<file path="config.mk">
export PLATFORM = asap7
export DESIGN_NAME = vga_pixel_engine
export DESIGN_NICKNAME = d
export VERILOG_FILES = /design/src/rtl/vga_pixel_engine.sv
export SDC_FILE = /design/constraint.sdc
export NUM_CORES = 1
export LEC_CHECK = 0
export ABC_AREA = 1
export BUFFER_PORTS_ARGS = -buffer_cell BUFx2_ASAP7_75t_R
export CAP_MARGIN = 30
export CORE_MARGIN = 1
export CORE_UTILIZATION = 56
export CORNER = TC
export DETAILED_ROUTE_END_ITERATION = 10
export GPL_TIMING_DRIVEN = 0
export PLACE_DENSITY = 0.89
export SLEW_MARGIN = 20
export SYNTH_ARGS = -nofsm -noshare
export SYNTH_HDL_FRONTEND = slang
export SYNTH_SLANG_ARGS = --single-unit
</file>
<file path="constraint.sdc">
# times in ps, capacitances in fF
create_clock -name pixelClk -period 375 [get_ports pixelClk]
set_input_delay 75 -clock pixelClk [delete_from_list [all_inputs] [get_ports pixelClk]]
set_output_delay 75 -clock pixelClk [all_outputs]
set_load 0.5 [all_outputs]
</file>
<file path="src/rtl/vga_pixel_engine.sv">
// Parametrised VGA scan-out: raster timing, framebuffer word fetch, pixel unpack
// and a writable palette in one 3-stage pixel-clock pipeline.
module vga_pixel_engine #(
  parameter int H_VIS    = 640,
  parameter int H_FP     = 16,
  parameter int H_SYNC   = 96,
  parameter int H_BP     = 48,
  parameter int V_VIS    = 480,
  parameter int V_FP     = 10,
  parameter int V_SYNC   = 2,
  parameter int V_BP     = 33,
  parameter int BPP      = 4,
  parameter int WORD_W   = 32,
  parameter int ADDR_W   = 18,
  parameter int SYNC_ACT = 0
) (
  input  logic              pixelClk,
  input  logic              reset_n,
  input  logic              scale2x,
  output logic [ADDR_W-1:0] fb_addr,
  output logic              fb_en,
  input  logic [WORD_W-1:0] fb_data,
  input  logic              pal_we,
  input  logic [BPP-1:0]    pal_addr,
  input  logic [11:0]       pal_data,
  output logic              hSync,
  output logic              vSync,
  output logic              de,
  output logic [3:0]        VGA_R,
  output logic [3:0]        VGA_G,
  output logic [3:0]        VGA_B,
  output logic              frameStart
);
  localparam int H_TOT = H_VIS + H_FP + H_SYNC + H_BP;
  localparam int V_TOT = V_VIS + V_FP + V_SYNC + V_BP;
  localparam int HW    = $clog2(H_TOT + 1);
  localparam int VW    = $clog2(V_TOT + 1);
  localparam int PPW   = WORD_W / BPP;
  localparam int SUB_W = (PPW > 1) ? $clog2(PPW) : 1;

  localparam logic [HW-1:0] H_LAST     = HW'(H_TOT - 1);
  localparam logic [HW-1:0] H_VIS_C    = HW'(H_VIS);
  localparam logic [HW-1:0] H_VIS_LAST = HW'(H_VIS - 1);
  localparam logic [HW-1:0] HS_BEG     = HW'(H_VIS + H_FP);
  localparam logic [HW-1:0] HS_END     = HW'(H_VIS + H_FP + H_SYNC);
  localparam logic [VW-1:0] V_LAST     = VW'(V_TOT - 1);
  localparam logic [VW-1:0] V_VIS_C    = VW'(V_VIS);
  localparam logic [VW-1:0] VS_BEG     = VW'(V_VIS + V_FP);
  localparam logic [VW-1:0] VS_END     = VW'(V_VIS + V_FP + V_SYNC);
  localparam logic [SUB_W-1:0]  SUB_LAST = SUB_W'(PPW - 1);
  localparam logic [ADDR_W-1:0] WPL_N    = ADDR_W'((H_VIS + PPW - 1) / PPW);
  localparam logic [ADDR_W-1:0] WPL_S    = ADDR_W'((H_VIS / 2 + PPW - 1) / PPW);
  localparam logic              SA       = 1'(SYNC_ACT);

  typedef struct packed {
    logic             hs;
    logic             vs;
    logic             vis;
    logic             fs;
    logic             load;
    logic [SUB_W-1:0] sub;
  } ctl_t;

  localparam ctl_t CTL_RST = '{hs: ~SA, vs: ~SA, vis: 1'b0, fs: 1'b0, load: 1'b0, sub: '0};

  logic [HW-1:0]     hcnt;
  logic [VW-1:0]     vcnt;
  logic [SUB_W-1:0]  sub_cnt;
  logic              scale_q;
  logic [ADDR_W-1:0] line_base, word_ptr;
  ctl_t              c1, c2;
  logic [WORD_W-1:0] held_word;
  logic [11:0]       pal [2**BPP];

  logic              h_vis, v_vis, in_vis, frame_top, scale_now, src_step, fetch;
  logic              hs_now, vs_now;
  logic [ADDR_W-1:0] addr_now;
  logic [WORD_W-1:0] cur_word;
  logic [BPP-1:0]    pix_idx;

  assign h_vis     = hcnt < H_VIS_C;
  assign v_vis     = vcnt < V_VIS_C;
  assign in_vis    = h_vis && v_vis;
  assign frame_top = (hcnt == '0) && (vcnt == '0);
  // scale2x is latched at the top of the frame; the top pixel itself already uses the new value
  assign scale_now = frame_top ? scale2x : scale_q;
  assign src_step  = !scale_now || hcnt[0];
  assign fetch     = in_vis && (sub_cnt == '0) && (!scale_now || !hcnt[0]);
  assign addr_now  = (hcnt == '0) ? line_base : word_ptr;
  assign hs_now    = (hcnt >= HS_BEG && hcnt < HS_END) ? SA : ~SA;
  assign vs_now    = (vcnt >= VS_BEG && vcnt < VS_END) ? SA : ~SA;

  always_ff @(posedge pixelClk or negedge reset_n) begin
    if (!reset_n) begin
      hcnt      <= '0;
      vcnt      <= '0;
      sub_cnt   <= '0;
      scale_q   <= 1'b0;
      line_base <= '0;
      word_ptr  <= '0;
    end else begin
      if (hcnt == H_LAST) begin
        hcnt <= '0;
        vcnt <= (vcnt == V_LAST) ? '0 : vcnt + 1'b1;
      end else begin
        hcnt <= hcnt + 1'b1;
      end
      if (hcnt == H_LAST)
        sub_cnt <= '0;
      else if (src_step)
        sub_cnt <= (sub_cnt == SUB_LAST) ? '0 : sub_cnt + 1'b1;
      if (frame_top)
        scale_q <= scale2x;
      // in 2x mode even lines are shown twice, so the base only advances after odd lines
      if (hcnt == H_LAST && vcnt == V_LAST)
        line_base <= '0;
      else if (hcnt == H_VIS_LAST && v_vis && !(scale_now && !vcnt[0]))
        line_base <= line_base + (scale_now ? WPL_S : WPL_N);
      if (fetch)
        word_ptr <= addr_now + 1'b1;
    end
  end

  always_ff @(posedge pixelClk or negedge reset_n) begin
    if (!reset_n) begin
      fb_en   <= 1'b0;
      fb_addr <= '0;
      c1      <= CTL_RST;
    end else begin
      fb_en <= fetch;
      if (fetch)
        fb_addr <= addr_now;
      c1 <= '{hs: hs_now, vs: vs_now, vis: in_vis, fs: frame_top, load: fetch, sub: sub_cnt};
    end
  end

  assign cur_word = c2.load ? fb_data : held_word;
  assign pix_idx  = cur_word[WORD_W - 1 - BPP * int'(c2.sub) -: BPP];

  always_ff @(posedge pixelClk or negedge reset_n) begin
    if (!reset_n) begin
      c2         <= CTL_RST;
      held_word  <= '0;
      hSync      <= ~SA;
      vSync      <= ~SA;
      de         <= 1'b0;
      frameStart <= 1'b0;
      {VGA_R, VGA_G, VGA_B} <= 12'h000;
    end else begin
      c2         <= c1;
      held_word  <= cur_word;
      hSync      <= c2.hs;
      vSync      <= c2.vs;
      de         <= c2.vis;
      frameStart <= c2.fs;
      {VGA_R, VGA_G, VGA_B} <= c2.vis ? pal[pix_idx] : 12'h000;
    end
  end

  // no reset: the CPU reloads the palette; a same-cycle read sees the old entry
  always_ff @(posedge pixelClk) begin
    if (pal_we)
      pal[pal_addr] <= pal_data;
  end
endmodule

</file>
==> results of run 1 <==
metal layers:
metal,wire [um],GRT usage (%)
M3,3170,27.6
M7,0,0
M2,1900,29.6
M4,960,4.36
M6,1,0
M5,194,2.64
layout by cell type (no fill, tap or decap), types with 7 or more instances in the layout:
cell type and instances:
DFFASRHQNx1 139, DFFHQNx1 192, OR3x1 8, NOR3x1 8, XOR2x2 11, NOR2x1 310
AO21x1 247, AOI21x1 229, INVx2 12, BUFx8 36, NOR2x2 22, BUFx3 97
BUFx4 8, INVx1 135, BUFx4f 18, OAI21x1 150, NAND2x2 22, NAND3x1 9
NAND2x1 76, AND4x1 7, TIEHIx1 139, BUFx6f 36, AND2x2 16, BUFx2 202
OA21x2 48, AND3x1 41, BUFx12f 15
area by class of cell:
type / instances / area, um^2
Fill cell: 1945 / 147
Multi-Input combinational cell: 1245 / 128
Sequential cell: 331 / 109
Timing Repair Buffer: 212 / 19.0
Buffer: 137 / 14.7
Clock buffer: 69 / 9.35
Inverter: 151 / 6.91
Tie cell: 139 / 6.08
Tap cell: 156 / 4.55
Clock inverter: 2 / 0.146
what timing repair did:
action                     in CTS  in global routing
hold endpoints to repair       56                  0
resized for setup             121                 57
pin swaps                      30                 56
setup buffers                  54                 38
cloned                          5                  4
hold buffers                   25                  0
setup endpoints to repair      65                 56
cells in the mapped netlist (4+ instances only):
library cell / count / area share [%]
NAND2x1: 93 / 3.2
AND3x1: 43 / 1.5
NAND2x2: 5 / 0.29
AO21x1: 251 / 8.7
OAI22x1: 4 / 0.23
DFFHQNx1: 192 / 22
AOI21x1: 229 / 11
OAI21x1: 150 / 7.0
INVx2: 7 / 0.16
DFFASRHQNx1: 139 / 21
NAND3x1: 13 / 0.83
OR2x2: 5 / 0.17
AND2x2: 19 / 0.66
OR4x1: 4 / 0.16
INVx1: 144 / 2.5
XOR2x2: 11 / 0.70
BUFx3: 13 / 0.45
OR3x1: 8 / 0.28
NOR2x2: 5 / 0.29
BUFx6f: 9 / 0.52
AND4x1: 7 / 0.28
OA21x2: 48 / 1.9
NOR3x1: 9 / 0.57
BUFx2: 107 / 3.1
NOR2x1: 327 / 11
logic make-up after synthesis:
group,after synthesis
buffers and inverters,288
flip-flops,331
AND/OR/NAND/NOR,541
other,1
XOR/XNOR,13
AO/OA/AOI/OAI,691
worst max path at each step:
| stage | to | depth (start not counted) |
|---|---|---|
| after global routing | VGA_B[1] | 14 |
| final | VGA_B[0] | 14 |
| after detailed placement | VGA_B[3] | 13 |
| after global placement | hSync | 1 |
| after floorplan | word_ptr[9] | 11 |
| after CTS | VGA_B[0] | 14 |
critical path: cells and delay by family, from the launching register on:
kind / cells / cell delay (ps)
compound gates: 7 / 139
buf+inv: 4 / 114
flops: 1 / 59
simple gates: 3 / 58
stage by stage:
| stage | setup WS, ps | total power [mW] |
|---|---|---|
| 6_report | -34.1 | 5.06 |
| 4_1_cts | -28.4 | 4.96 |
| 3_5_place_dp | -54.3 | 3.92 |
| 5_1_grt | -41.4 | 5.17 |
| 3_3_place_gp | -63.4 | 3.89 |
| 2_1_floorplan | -8.38 | 3.50 |
registers in the layout, indices dropped and copies added (netlist names):
name / count
hcnt: 10
hSync: 1
c2: 8
vcnt: 10
c1: 8
scale_q: 1
VGA_B: 4
held_word: 32
vSync: 1
de: 1
fb_addr: 18
pal: 192
VGA_R: 4
sub_cnt: 3
line_base: 15
frameStart: 1
word_ptr: 18
VGA_G: 4
where the power goes:
group | switching, mW | total [mW] | internal, mW
sequential | 0.191 | 1.55 | 1.35
combinational | 1.61 | 2.69 | 1.08
clock | 0.372 | 0.822 | 0.450
==> key figures, run 1 <==
Yosys
  – Sequential cell area fraction in the yosys report: 43.2%
  – Adder-Cell Fraction of Synth Area: 0%
  – Syn_area_per_cell: 0.135 um^2
  – Yosys reg bits: 331
  – Mapped cell area: 251 um^2
  – Cells after Synth: 1865
  – Cell variety after synth: 39
  – Post-synthesis simple-gate area fraction: 19.9%
  – Largest family of logic cells by synthesized area: compound AO/OA/AOI/OAI gates
  – Ys async rst share: 42.0%
  – Synth warn: 1
  – Main flop type after synthesis: DFFHQNx1
  – XOR/XNOR Fraction of Synth Area: 0.835%
  – Complex-gate fraction of the synthesized area: 29.0%

Drt
  – Via count: 18800
  – WL final: 6230 um
  – Detail-routed via count per cell: 7.72
  – Routed length per instance: 2.55 um
  – Antenna viol nets, final: 0
  – # DRC: 0
  – First drt pass iteration count: 4
  – Iter 0 DRT Violations: 345

Critical path
  – Worst R2R Path Depth: 14
  – Critical register-to-register path startpoint: c2[3]
  – Minimum setup slack among reg-to-reg paths: -34 ps
  – CP cell instances: BUFx6f, BUFx12f, NOR2x1, AO21x1, NAND2x1, AND3x1, OAI21x1, BUFx6f, BUFx4f, AOI21x1, OAI21x1, AOI21x1, OAI21x1, AOI21x1
  – CP required: 452 ps
  – CP Class: register to register
  – CP max FO: 10
  – Worst R2R End: VGA_B[0]
  – Worst Setup Start Kind: register
  – CP Launch Point: c2[3]
  – Slowest cell on crit path: DFFASRHQNx1
  – Delay of the slowest critical-path stage: 59 ps
  – Arr. time, crit path: 486 ps
  – CP Capture Type: register

Power
  – Leak pwr: 245 nW
  – Peak VDD IR: 8.29 mV
  – PD cells: 17000 nW/um^2

Timing
  – Final period util: 109%
  – Peak Freq: 2440 MHz
  – Total negative slack: -532 ps
  – Worst-Margin Slew: 146 ps
  – Min cycle time layout: 409 ps
  – Fin. Hold Viols: 0
  – RSZ-0062 raised after global routing: true
  – Max Slew Vio Count: 0
  – Slew headroom: 54.3%
  – Layout Skew: 9.24 ps
  – Endpoints failing setup: 42
  – Hold WS: 4.12 ps
  – Setup ws final: -34.1 ps

Cells and area
  – Final design area excluding fillers: 297 um^2
  – Layout Nets: 2309
  – Area Growth Syn to Fin: 18.2%
  – Core Util, Final: 66.8%
  – Final Non-Filler Cells: 2442
  – Layout cell share with drive strength beyond 1: 25.3%
  – Ant. Diodes: 0

Clock network
  – Clock root cell: BUFx4
  – Worst-Skew Late Latency: 104 ps
  – Clock transition at path regs: 17 ps
  – Longest Clk Path Bufs: 3
  – CTS Buf Count: 40
  – Clock sinks: 331
  – CTS tree: built
  – CTS H-tree depth: 2

Floorplan
  – Die X: 23.2 um
  – Ports: 87
  – Core area: 445 um^2
  – Initial Util: 56.6%
  – Die area: 538 um^2
  – Die Y: 23.2 um
  – Std-Cell Rows: 78

Global routing
  – Largest net degree at the start of global routing: 58
  – First-pass GRT wire length: 8970 um
  – Vias in the first global route: 16800
  – GRT Residual Overflow: 0
  – Total track usage: 13.1%

Place
  – Detailed placer's ending HPWL: 4140 um
  – Final GP Congestion: 0.633
  – I/O Buffers: 84
  – Placed Cells: 2245
  – Placed cell area: 269 um^2

Status
  – Status: finished with violations
  – Failing checks: negative setup slack

Job
  – Number of max-cap violations: 0

Min path
  – Hold WC Path Type: input port to asynchronous set/reset pin
(Power assumes the default switching activity.)
==> inputs of run 2 (changes only) <==
Settings changed: REMOVE_ABC_BUFFERS set to 1.
==> key figures, run 2 (synthesis results as in run 1) <==
Status
  – Status: finished with violations
  – Failing checks: negative setup slack

Critical path
  – Worst R2R Path Depth: 16
  – CP required: 449 ps
  – CP Capture Type: register
  – Arr. time, crit path: 515 ps
  – Worst Setup Start Kind: register
  – CP max FO: 23
  – Minimum setup slack among reg-to-reg paths: -66 ps
  – CP Class: register to register

Timing
  – Endpoints failing setup: 58
  – Layout Skew: 10.2 ps
  – Setup ws final: -65.8 ps
  – Final period util: 118%
  – Fin. Hold Viols: 0
  – Peak Freq: 2270 MHz
  – Hold WS: 5.28 ps
  – Slew headroom: 20.0%
  – Worst-Margin Slew: 256 ps
  – Min cycle time layout: 441 ps
  – RSZ-0062 raised after global routing: true
  – Max Slew Vio Count: 0

Clock network
  – Worst-Skew Late Latency: 107 ps
  – CTS H-tree depth: 2
  – Clock root cell: BUFx4
  – Clock transition at path regs: 18 ps
  – Clock sinks: 331
  – CTS tree: built
  – CTS Buf Count: 41
  – Longest Clk Path Bufs: 3

Power
  – Leak pwr: 270 nW
  – Peak VDD IR: 10.4 mV
  – Tot Pwr: 5.62 mW
  – PD cells: 18100 nW/um^2

Drt
  – WL final: 6360 um
  – Routed length per instance: 2.58 um
  – Detail-routed via count per cell: 7.86
  – Iter 0 DRT Violations: 359
  – Post-route M2 wirelength: 1920 um
  – First drt pass iteration count: 7
  – M3 routed WL: 3430 um
  – Via count: 19400
  – # DRC: 0
  – Antenna viol nets, final: 0
  – WL M4: 802 um

Job
  – Number of max-cap violations: 0

Cells and area
  – Commonest non-fill, non-tap cell in the layout: NOR2x1
  – Area Growth Syn to Fin: 23.3%
  – Ant. Diodes: 0
  – Layout Nets: 2329
  – Largest register FFs: 192
  – Layout cell share with drive strength beyond 1: 26.9%
  – Commonest cells after routing, fill and taps aside: NOR2x1, AO21x1, AOI21x1
  – Biggest register: pal
  – Final design area excluding fillers: 310 um^2
  – Top flop regs: pal x192, held_word x32

Floorplan
  – Die area: 538 um^2
  – Std-Cell Rows: 78
  – Ports: 87
  – Die Y: 23.2 um
  – Initial Util: 56.6%
  – Die X: 23.2 um
  – Core area: 445 um^2

Global routing
  – GRT Residual Overflow: 0
  – Vias in the first global route: 17500
  – Largest net degree at the start of global routing: 59
  – First-pass GRT wire length: 9130 um
  – Total track usage: 13.1%

Place
  – Detailed placer's ending HPWL: 3330 um
  – I/O Buffers: 86
  – Placed cell area: 267 um^2
  – Final GP Congestion: 0.581

Min path
  – Worst Hold Depth: 4
  – Hold WC Path Type: input port to register
==> run 2: power breakdown <==
part	switching (mW)	internal, mW
combinational	1.69	1.50
clock	0.408	0.458
sequential	0.205	1.35
==> run 2: worst paths after layout <==
| kind | startpoint | endpoint |
|---|---|---|
| min in group asynchronous | reset_n | VGA_B[0] |
| worst max-delay path | c2[3] | VGA_B[3] |
| max in group asynchronous | reset_n | vSync |
| worst max register to register | c2[3] | VGA_B[3] |
| worst min-delay path | fb_data[5] | held_word[5] |
| worst min register to register | c1[1] | c2[1] |
==> run 2: repair_timing <==
action,in CTS,in global routing
resized for setup,124,108
hold buffers,25,1
setup buffers,108,78
endpoints found under the setup margin,63,58
gates cloned,13,6
pin swaps,99,111
hold endpoints to repair,61,2
==> run 2: stage by stage <==
| step | util, % | instances | TNS, ps | setup WS, ps |
|---|---|---|---|---|
| floorplan | - | 1866 | -13471 | -901 |
| global placement | 57.8 | 2108 | -20098 | -1197 |
| detailed placement | 60.1 | 2165 | -5231 | -194 |
| CTS | 66.9 | 2384 | -572 | -58.0 |
| global route | 69.7 | 2463 | -1733 | -67.1 |
| finish | 69.7 | 2463 | -1396 | -65.8 |
==> run 2: per-layer routing <==
metal / track usage (%) / vias up / part of all wire [%]
M1: - / 6820 / -
M5: 3.08 / 0 / 3.2
M6: 0 / 0 / 0
M7: 0 / - / 0
M2: 28.1 / 10600 / 30
M4: 3.02 / 228 / 13
M3: 29.1 / 1736 / 54
==> run 2: final cells by class <==
type                            instances  area (um^2)
Clock buffer                           61         8.98
Clock inverter                         12         1.01
Fill cell                            1595          135
Inverter                              151         7.36
Multi-Input combinational cell       1245          129
Sequential cell                       331          109
Tap cell                              156         4.55
Tie cell                              139         6.08
Timing Repair Buffer                  366         43.9
Timing Repair inverter                  2        0.262
==> run 2: critical path: stages (launching register included) <==
cell         delay, ps
DFFASRHQNx1         66
BUFx3               27
BUFx3               18
BUFx3               18
BUFx3               17
BUFx2               24
NAND2x1             13
OA21x2              25
OA21x2              22
OA21x2              24
NOR2x1              13
OAI21x1             20
BUFx6f              29
INVx8               18
AOI21x1             24
OAI21x1             18
AOI21x1             16
